$ cat src/rtl/alu_seq.sv
// Registered ALU with start/done handshake. Logic and add/sub ops complete one cycle after
// capture; shifts iterate one bit per cycle with busy held high until the final step.
module alu_seq #(
    parameter int unsigned WIDTH = 32,
    parameter int unsigned SHW   = 5
) (
    input  logic             clk,
    input  logic             reset,
    input  logic             start,
    input  logic [WIDTH-1:0] A,
    input  logic [WIDTH-1:0] B,
    input  logic             cin,
    input  logic [3:0]       ctrl,
    output logic [WIDTH-1:0] res,
    output logic             cout,
    output logic             ovf,
    output logic             zero,
    output logic             neg,
    output logic             err,
    output logic             busy,
    output logic             done
);

    localparam logic [3:0] OpAdd = 4'd0;
    localparam logic [3:0] OpSub = 4'd1;
    localparam logic [3:0] OpAnd = 4'd2;
    localparam logic [3:0] OpOr  = 4'd3;
    localparam logic [3:0] OpXor = 4'd4;
    localparam logic [3:0] OpNot = 4'd5;
    localparam logic [3:0] OpSla = 4'd6;
    localparam logic [3:0] OpSra = 4'd7;
    localparam logic [3:0] OpSrl = 4'd8;

    typedef enum logic {StIdle, StShift} state_e;

    state_e           state_q, state_d;
    logic [WIDTH-1:0] a_q, a_d, b_q, b_d;
    logic [3:0]       ctrl_q, ctrl_d;
    logic             cin_q, cin_d;
    logic             pend_q, pend_d;
    logic [WIDTH-1:0] acc_q, acc_d;
    logic [SHW-1:0]   cnt_q, cnt_d;
    logic             sla_ovf_q, sla_ovf_d;
    logic [WIDTH-1:0] res_q, res_d;
    logic             cout_q, cout_d;
    logic             ovf_q, ovf_d;
    logic             zero_q, zero_d;
    logic             neg_q, neg_d;
    logic             err_q, err_d;
    logic             busy_q, busy_d;
    logic             done_q, done_d;

    logic [WIDTH:0]   add_sum, sub_sum;
    logic [WIDTH-1:0] op_res;
    logic             op_cout, op_ovf, op_err;
    logic [WIDTH-1:0] step_acc;
    logic             step_out, step_chg;
    logic [SHW-1:0]   shamt_in;
    logic             is_shift_in;

    assign shamt_in    = B[SHW-1:0];
    assign is_shift_in = (ctrl == OpSla) || (ctrl == OpSra) || (ctrl == OpSrl);

    assign add_sum = {1'b0, a_q} + {1'b0, b_q} + {{WIDTH{1'b0}}, cin_q};
    assign sub_sum = {1'b0, a_q} + {1'b0, ~b_q} + {{WIDTH{1'b0}}, 1'b1};

    // Single-cycle result for the operation captured on the previous edge.
    always_comb begin
        op_res  = '0;
        op_cout = 1'b0;
        op_ovf  = 1'b0;
        op_err  = 1'b0;
        case (ctrl_q)
            OpAdd: begin
                op_res  = add_sum[WIDTH-1:0];
                op_cout = add_sum[WIDTH];
                op_ovf  = (a_q[WIDTH-1] == b_q[WIDTH-1]) && (add_sum[WIDTH-1] != a_q[WIDTH-1]);
            end
            OpSub: begin
                op_res  = sub_sum[WIDTH-1:0];
                op_cout = sub_sum[WIDTH];
                op_ovf  = (a_q[WIDTH-1] != b_q[WIDTH-1]) && (sub_sum[WIDTH-1] != a_q[WIDTH-1]);
            end
            OpAnd: op_res = a_q & b_q;
            OpOr:  op_res = a_q | b_q;
            OpXor: op_res = a_q ^ b_q;
            OpNot: op_res = ~a_q;
            OpSla, OpSra, OpSrl: op_res = a_q;  // only reached with shamt = 0
            default: op_err = 1'b1;
        endcase
    end

    // One-bit shift step on the accumulator.
    always_comb begin
        step_acc = acc_q;
        step_out = 1'b0;
        step_chg = 1'b0;
        case (ctrl_q)
            OpSla: begin
                step_acc = {acc_q[WIDTH-2:0], 1'b0};
                step_out = acc_q[WIDTH-1];
                step_chg = acc_q[WIDTH-1] ^ acc_q[WIDTH-2];
            end
            OpSra: begin
                step_acc = {acc_q[WIDTH-1], acc_q[WIDTH-1:1]};
                step_out = acc_q[0];
            end
            OpSrl: begin
                step_acc = {1'b0, acc_q[WIDTH-1:1]};
                step_out = acc_q[0];
            end
            default: ;
        endcase
    end

    always_comb begin
        state_d   = state_q;
        a_d       = a_q;
        b_d       = b_q;
        ctrl_d    = ctrl_q;
        cin_d     = cin_q;
        pend_d    = 1'b0;
        acc_d     = acc_q;
        cnt_d     = cnt_q;
        sla_ovf_d = sla_ovf_q;
        res_d     = res_q;
        cout_d    = cout_q;
        ovf_d     = ovf_q;
        zero_d    = zero_q;
        neg_d     = neg_q;
        err_d     = err_q;
        busy_d    = busy_q;
        done_d    = 1'b0;

        // A pending single-cycle op retires while a new start may be captured on the same edge.
        if (pend_q) begin
            res_d  = op_res;
            cout_d = op_cout;
            ovf_d  = op_ovf;
            err_d  = op_err;
            done_d = 1'b1;
        end

        case (state_q)
            StIdle: begin
                if (start) begin
                    a_d    = A;
                    b_d    = B;
                    ctrl_d = ctrl;
                    cin_d  = cin;
                    if (is_shift_in && (shamt_in != '0)) begin
                        state_d   = StShift;
                        acc_d     = A;
                        cnt_d     = shamt_in;
                        sla_ovf_d = 1'b0;
                        busy_d    = 1'b1;
                    end else begin
                        pend_d = 1'b1;
                    end
                end
            end
            StShift: begin
                acc_d     = step_acc;
                cnt_d     = cnt_q - SHW'(1);
                sla_ovf_d = sla_ovf_q | step_chg;
                if (cnt_q == SHW'(1)) begin
                    res_d   = step_acc;
                    cout_d  = step_out;
                    ovf_d   = (ctrl_q == OpSla) && (sla_ovf_q || step_chg);
                    err_d   = 1'b0;
                    done_d  = 1'b1;
                    busy_d  = 1'b0;
                    state_d = StIdle;
                end
            end
            default: state_d = StIdle;
        endcase

        if (done_d) begin
            zero_d = (res_d == '0);
            neg_d  = res_d[WIDTH-1];
        end
    end

    always_ff @(posedge clk or posedge reset) begin
        if (reset) begin
            state_q   <= StIdle;
            a_q       <= '0;
            b_q       <= '0;
            ctrl_q    <= '0;
            cin_q     <= 1'b0;
            pend_q    <= 1'b0;
            acc_q     <= '0;
            cnt_q     <= '0;
            sla_ovf_q <= 1'b0;
            res_q     <= '0;
            cout_q    <= 1'b0;
            ovf_q     <= 1'b0;
            zero_q    <= 1'b0;
            neg_q     <= 1'b0;
            err_q     <= 1'b0;
            busy_q    <= 1'b0;
            done_q    <= 1'b0;
        end else begin
            state_q   <= state_d;
            a_q       <= a_d;
            b_q       <= b_d;
            ctrl_q    <= ctrl_d;
            cin_q     <= cin_d;
            pend_q    <= pend_d;
            acc_q     <= acc_d;
            cnt_q     <= cnt_d;
            sla_ovf_q <= sla_ovf_d;
            res_q     <= res_d;
            cout_q    <= cout_d;
            ovf_q     <= ovf_d;
            zero_q    <= zero_d;
            neg_q     <= neg_d;
            err_q     <= err_d;
            busy_q    <= busy_d;
            done_q    <= done_d;
        end
    end

    assign res  = res_q;
    assign cout = cout_q;
    assign ovf  = ovf_q;
    assign zero = zero_q;
    assign neg  = neg_q;
    assign err  = err_q;
    assign busy = busy_q;
    assign done = done_q;

endmodule

$ cat config.mk
export PLATFORM = asap7
export DESIGN_NAME = alu_seq
export DESIGN_NICKNAME = d
export VERILOG_FILES = /design/src/rtl/alu_seq.sv
export SDC_FILE = /design/constraint.sdc
export NUM_CORES = 1
export LEC_CHECK = 0
export ABC_AREA = 1
export BUFFER_PORTS_ARGS = -buffer_cell BUFx3_ASAP7_75t_R
export CAP_MARGIN = 20
export CORE_MARGIN = 1
export CORE_UTILIZATION = 53
export CORNER = TC
export DETAILED_ROUTE_END_ITERATION = 8
export PLACE_DENSITY = 0.71
export SETUP_SLACK_MARGIN = 5.0
export SYNTH_ARGS = -nofsm -noshare
export SYNTH_HDL_FRONTEND = slang
export SYNTH_SLANG_ARGS = --single-unit
$ cat constraint.sdc
# times in ps, capacitances in fF
create_clock -name clk -period 1237 [get_ports clk]
set_input_delay 185.55 -clock clk [delete_from_list [all_inputs] [get_ports clk]]
set_output_delay 185.55 -clock clk [all_outputs]
set_load 1 [all_outputs]
==> impl_results.md, run 1 <==
* Post-CTS setup buffers at 0
* Setup TNS at 0 ps
* Tot Pwr at 1.81 mW
* Sink Count at 148
* Data required, critical path at 1318 ps
* Ys async rst share at 100%
* Detail Placement HPWL at 4900 um
* Reg area at 56.1 um^2
* Flops & latches, synth at 148
* Die area at 503 um^2
* M3 usage at 31.7%
* Fin nets at 2108
* GP Congestion at 0.660
* H-tree levels at 4
* Antenna Violating Nets Remaining at 0
* Post-route cell area at 239 um^2
* Min Tclk post-route at 629 ps
* Post-route DRC at 0
* DR pass1 iterations at 4
* Vias per cell at 8.21
* Routed WL at 6300 um
* Clk buf depth at 2
* Max Cap Viol at 0
* Total number of yosys warnings at 1
* Status: finished clean
* Stages on worst setup path at 15
* Ant diodes at 0
* Fill cells at 2313
* Area Overhead vs Synth at 8.29%
* P_leak at 168 nW
* CP bufs+invs at 1
* CTS tree: built
* Largest net degree at the start of global routing at 83
* Crit-path most repeated cell: NAND3x1
* Endpoints failing setup at 0
* M4 GRT Util at 3.93%
* Reg2Reg Capture Point: zero
* Cell row count at 75
* R2r worst-path depth at 15
* TritonCTS buffer count at 17
* Input/output buffers at 110
* Cts hold-fix bufs at 0
* Slew @ Worst Pin at 252 ps
* FMAX at 1590 MHz
* Register-to-Register Setup Slack at 608 ps
* Avg Inst Size Synth at 0.120 um^2
* GRT overflow at 0
* Post-CTS sizing at 0
* Reg clk slew, reported paths at 18 ps
* Worst IR Drop VDD at 0.00253 V
* Die Wd at 22.4 um
* Max Slew Vio Count at 0
* Worst Setup SP: ctrl_q[1]
* Busiest layer in global routing: M2
* Worst slack, placed at 632 ps
* Share of cells above drive strength 1 at 20.3%
* Startpoint types: flop
* First-pass GRT wire length at 9220 um
* CP Max Fanout at 38
* RSZ-0062 raised after global routing: no
* CP Cell Sequence: INVx2 -> NAND2x1 -> NOR2x1 -> NOR2x2 -> AO21x1 -> NAND3x1 -> NAND2x1 -> NAND3x1 -> NOR2x1 -> NAND3x1 -> NOR2x1 -> NAND3x1 -> NOR2x1 -> NAND3x1 -> OAI21x1
* Insertion delay to the later sink of the worst-skew pair at 95 ps
* Clock skew at 8.96 ps
* Minimum setup slack in the final design at 608 ps
* CP max stage delay at 131 ps
* Post-synthesis cell type count at 43
* Placed instance area at 233 um^2
* Primary FF master, synth: DFFASRHQNx1
* Cell area after synthesis at 221 um^2
* Vias in the first global route at 15784
* Initial drt markers at 404
* GR Layer Usage M2 at 33.0%
* Max-slew headroom at the worst pin at 21.2%
* Slowest-stage cell, CP: NOR2x2
* Wire per inst at 2.87 um
* Initial core utilization at 53.6%
* Area of the multi-input gates at 144 um^2
* Clk root buf: BUFx4
* CP Capture Point: zero
* Die H at 22.4 um
* Crit path arrival time at 710 ps
* Sequential-to-total area share from yosys stat at 25.4%
* GRT Overall Usage at 15.0%
* Final hold vios at 0
* Critical Path Sink Type: flop
* Total core area at 412 um^2
* Total I/O pin count at 111
* WHS at 72.2 ps
* Kind of critical path: flop to flop
* CP top delay family: simple AND/OR/NAND/NOR gates
* Cell Pwr Density at 7580 nW/um^2
* Hold WC Path Type: flop to flop
* Cell count after synthesis at 1846
* Via count at 18031
* Fin crit share at 50.9%
* FF-to-FF Start: ctrl_q[1]
[area by class of cell]
cell class / instances / share of cell area [%]
Clock buffer: 19 / 1.57
Clock inverter: 13 / 0.938
Inverter: 270 / 5.05
Multi-Input combinational cell: 1329 / 60.1
Sequential cell: 148 / 23.4
Tap cell: 150 / 1.83
Tie cell: 148 / 2.70
Timing Repair Buffer: 119 / 4.37
[cells in the final DEF, fill, tap and decap left out, types with 2 or more instances in the layout]
master        Yosys  routed
NAND2x1         147     147
TIEHIx1           1     148
AO221x1          29      29
CKINVDCx5p33      0       2
AND5x1            4       4
DFFASRHQNx1     148     148
NAND2x2          27      27
FAx1              3       3
AND3x1           84      84
INVx5             0       2
AND2x2           65      65
NAND3x1          20      20
AOI21x1         150     150
XOR2x2           46      46
AOI221x1          4       4
NOR2x2           13      13
OAI21x1         139     139
AOI22x1          45      45
AO22x1            7       7
OA21x2           52      52
BUFx3            25     118
INVx2            12      13
AND2x4            3       3
INVx1           256     254
NOR3x1           14      14
INVx3             2       4
AOI211x1          5       5
INVx4             0       2
BUFx10            0      17
INVx6             0       4
OA211x2           7       7
AO32x1           48      48
OR2x2             3       3
CKINVDCx6p67      0       2
NOR2x1          232     232
XNOR2x2          30      30
AO21x1          132     132
OR3x1            13      13
[worst register-to-register path: cells and delay by family, from the launching register on]
kind	cells	stage delay [ps]
flip-flops	1	94
AO/OA/AOI/OAI	2	77
AND/OR/NAND/NOR	12	418
buffers and inverters	1	28
[cell usage after synthesis (all sizes together) (3+ instances only)]
master / count / area (um^2)
AOI211: 5 / 0.875
XNOR2: 30 / 4.81
AND2: 68 / 6.12
AO21: 132 / 11.5
AOI21: 150 / 17.5
AO221: 29 / 4.23
OA211: 7 / 0.816
OR2: 4 / 0.437
OA21: 52 / 5.31
OAI21: 139 / 16.2
AO32: 48 / 5.60
NOR2: 245 / 22.2
NAND2: 174 / 16.8
AOI221: 4 / 0.816
AOI22: 45 / 6.56
BUF: 98 / 9.00
AND3: 84 / 7.35
AND5: 4 / 0.467
AO22: 7 / 0.919
FA: 3 / 0.612
XOR2: 47 / 7.55
DFFASRHQN: 148 / 56.1
INV: 270 / 12.0
NOR3: 14 / 2.25
NAND3: 20 / 3.21
OR3: 13 / 1.14
[where the power goes]
part / switching, mW / internal, mW
registers: 0.101 / 0.229
logic: 0.844 / 0.502
clock network: 0.0681 / 0.0696
total: 1.01 / 0.801
[through the flow]
stage | cells | util (%)
finish | 2196 | 58.1
global route | 2196 | 58.1
CTS | 2196 | 58.1
global placement | 2164 | 56.6
detailed placement | 2164 | 56.6
floorplan | 1993 | -
[how the worst min path moves through the flow]
stage / from / to / slack, ps / depth (start not counted)
floorplan: err / err / 70 / 2
global placement: busy / busy / 73 / 2
detailed placement: busy / busy / 73 / 2
CTS: busy / busy / 73 / 2
global route: busy / busy / 76 / 2
finish: busy / busy / 72 / 2
[routing by layer]
layer  vias up  wire (um)  share of wire, %
M7           -          0                 0
M6           0          2             0.032
M5           6        265               4.2
M4         194        778                12
M3        1491       3190                51
M2        9944       2060                33
M1        6396          -                 -
[kinds of logic (layout without fill, tap and decap cells)]
family          count (synthesis)  after routing  synth area share (%)
simple gates                  629            629                  27.3
compound gates                619            619                  31.9
fa+ha+maj                       4              4                 0.336
buf+inv                       368            421                  9.52
other cells                     1            148                0.0198
flops                         148            148                  25.4
xor+xnor                       77             77                  5.59
[registers in the layout (all words and copies together), names as in the netlist, 4 cells and up]
| name | cells |
|---|---|
| res | 32 |
| ctrl_q | 4 |
| acc_q | 32 |
| cnt_q | 5 |
| a_q | 32 |
| b_q | 32 |
Note: power is estimated with default switching activity, not from simulation.
==> run 2, diff against run 1 <==
Settings changed: ABC_AREA 1 to 0.
Clock period 1237 ps to 630 ps, I/O delays scaled along.
==> impl_results.md, run 2 <==
* Initial core utilization at 53.6% (about the same)
* M4 GRT Util at 4.17% (+0.25 points)
* Int Pwr at 1.89 mW (+140%)
* CP Max Fanout at 5 (-87%)
* Critical Path Sink Type: flop
* Area of the multi-input gates at 144 um^2 (about the same)
* Initial drt markers at 574 (+42%)
* Sw frac at 46.8% (-9.0 points)
* Synth area leaders: DFFASRHQNx1 (26%), OA21x2 (8.2%), AO21x1 (6.2%), NAND2x1 (4.7%), OR2x2 (4.7%)
* Hold endpoint: b_q[10]
* Hold Path Depth at 2 (unchanged)
* Total core area at 402 um^2 (-2.4%)
* Vias per cell at 8.81 (+7.3%)
* Crit path arrival time at 693 ps (-17 ps)
* Antenna Violating Nets Remaining at 0 (unchanged)
* Max Slew Vio Count at 0 (unchanged)
* Worst IR Drop VDD at 0.00500 V (+98%)
* Slew @ Worst Pin at 221 ps (-31.4 ps)
* Insertion delay to the later sink of the worst-skew pair at 98 ps (+3 ps)
* Reg clk slew, reported paths at 19 ps (+2 ps)
* Ant diodes at 0 (unchanged)
* CTS tree: built
* Area Overhead vs Synth at 9.11%
* Flops & latches, synth at 148 (unchanged)
* Sink Count at 148 (unchanged)
* Status: finished clean
* Routed WL at 6470 um (+2.6%)
* Reg2Reg Capture Point: zero
* Die area at 492 um^2 (-2.2%)
* Post-Layout Cell Count at 2099 (-4.4%)
* Busiest layer in global routing: M2
* Total number of yosys warnings at 1 (unchanged)
* Dpl cells at 2066 (-4.5%)
* Cell taking the most area after synthesis: DFFASRHQNx1
* First-pass GRT wire length at 9390 um (+1.8%)
* Cell row count at 74 (-1.3%)
* R2r worst-path depth at 16 (+1)
* Vias in the first global route at 15934 (+0.95%)
* Detail Placement HPWL at 4920 um (+0.41%)
* Minimum setup slack in the final design at 21.2 ps (-586 ps)
* Reg area at 56.1 um^2 (unchanged)
* GP Congestion at 0.640 (-3.0%)
* Cell count after synthesis at 1752 (-5.1%)
* Endpoints failing setup at 0 (unchanged)
* Post-synth top cells: OA21x2 (174), AO21x1 (154), INVx1 (150)
* Share of cells above drive strength 1 at 42.3% (+22 points)
* Avg Inst Size Synth at 0.123 um^2 (+2.9%)
* GRT overflow at 0 (unchanged)
* TritonCTS buffer count at 17 (unchanged)
* Clock power frac at 7.5% (about the same)
* Input/output buffers at 110 (unchanged)
* P_sw at 1.66 mW (+64%)
* GR Layer Usage M2 at 34.6% (+1.6 points)
* Fill cells at 2321 (+0.35%)
* Sequential Power Share at 19.5% (+1.3 points)
* Die H at 22.2 um (-1.1%)
* M3 usage at 32.5% (+0.88 points)
* Max Cap Viol at 0 (unchanged)
* Via count at 18489 (+2.5%)
* Kind of critical path: flop to flop
* Register-to-Register Setup Slack at 21 ps (-586 ps)
* GRT Overall Usage at 15.8% (+0.85 points)
* Max-slew headroom at the worst pin at 31.1% (+9.8 points)
* Startpoint types: flop
* Post-route DRC at 0 (unchanged)
* Worst slack, placed at 31.5 ps (-600 ps)
* Post-CTS sizing at 0 (unchanged)
* Die Wd at 22.2 um (-1.1%)
* P_leak at 179 nW (+6.5%)
* Clock skew at 10.5 ps (+1.58 ps)
* Ys async rst share at 100% (unchanged)
* FMAX at 1640 MHz (+3.4%)
* Clk root buf: BUFx4
* Primary FF master, synth: DFFASRHQNx1
* Count leader, synth: OA21x2
* Setup TNS at 0 ps (unchanged)
* RSZ-0062 raised after global routing: no
* Cell Pwr Density at 15100 nW/um^2 (+99%)
* FF-to-FF Start: a_q[0]
* Synth top area share at 26.0% (+0.62 points)
* DR pass1 iterations at 4 (unchanged)
* H-tree levels at 4 (unchanged)
* Data required, critical path at 715 ps (-603 ps)
* Hold WC Path Type: input pin to flop
* Fin crit share at 96.6% (+46 points)
* Hold Path Origin: B[10]
* Fin nets at 2013 (-4.5%)
* Post-CTS setup buffers at 0 (unchanged)
* Cell area after synthesis at 216 um^2 (-2.4%)
* Sequential-to-total area share from yosys stat at 26.0% (+0.62 points)
* Final hold vios at 0 (unchanged)
* Clk buf depth at 2 (unchanged)
* Most frequent cells in the layout: OA21x2 (174), AO21x1 (154), INVx1 (149), DFFASRHQNx1 (148), TIEHIx1 (148)
* Min Tclk post-route at 609 ps (-20.6 ps)
* Gate power share at 73.0% (-1.2 points)
* Total I/O pin count at 111 (unchanged)
* Cts hold-fix bufs at 0 (unchanged)
* Post-synthesis cell type count at 45 (+4.7%)
* Largest net degree at the start of global routing at 88 (+6.0%)
* Commonest non-fill, non-tap cell in the layout: OA21x2
* Wire per inst at 3.08 um (+7.3%)
[run 2: kinds of logic after synthesis]
family | share of synthesized area [%]
xor+xnor | 5.82
simple gates | 23.6
fa+ha+maj | 2.90
flops | 26.0
other cells | 0.0203
buf+inv | 7.35
compound gates | 34.3
[run 2: metrics by stage]
| step | util, % | hold slack, ps | cell area [um^2] | power [mW] |
|---|---|---|---|---|
| floorplan | - | 56.2 | 222 | 2.89 |
| global placement | 57.2 | 60.5 | 230 | 3.23 |
| detailed placement | 57.2 | 61.3 | 230 | 3.24 |
| CTS | 58.5 | 16.2 | 235 | 3.51 |
| global route | 58.5 | 13.4 | 236 | 3.64 |
| finish | 58.5 | 22.0 | 236 | 3.55 |
[run 2: metal layers]
metal	vias up	wire length (um)	part of all wire [%]
M1	6476	-	-
M3	1618	3220	50
M6	0	0	0
M2	10193	2090	32
M7	-	0	0
M5	0	345	5.3
M4	202	814	13
[run 2: critical path: stages, from the launching register on]
cell	delay [ps]
DFFASRHQNx1	66
INVx1	34
FAx1	32
INVx1	21
FAx1	27
MAJx2	37
MAJx2	34
OA21x2	33
OR5x1	56
AND2x2	31
OA21x2	26
OA211x2	31
OR3x1	35
OA211x2	40
OA211x2	38
AND5x1	26
AO32x1	31
[run 2: how the worst max path moves through the flow]
stage	from	end	cells after the start
4_1_cts	a_q[0]	zero	16
6_report	a_q[0]	zero	16
3_3_place_gp	a_q[0]	zero	16
3_5_place_dp	a_q[0]	zero	16
2_1_floorplan	a_q[0]	zero	16
5_1_grt	a_q[0]	zero	16
[run 2: power by group through the flow]
stage / clock network (mW) / logic, mW / registers, mW
after floorplan: 0 / 2.29 / 0.595
after global placement: 0 / 2.54 / 0.693
after detailed placement: 0 / 2.55 / 0.694
after CTS: 0.267 / 2.56 / 0.688
after global routing: 0.276 / 2.67 / 0.703
final: 0.265 / 2.59 / 0.693
[run 2: cell type report]
type / count / share of cell area [%]
Multi-Input combinational cell: 1329 / 61.1
Sequential cell: 148 / 23.8
Timing Repair Buffer: 143 / 5.48
Inverter: 151 / 2.83
Tie cell: 148 / 2.75
Tap cell: 148 / 1.83
Clock buffer: 20 / 1.62
Clock inverter: 12 / 0.594
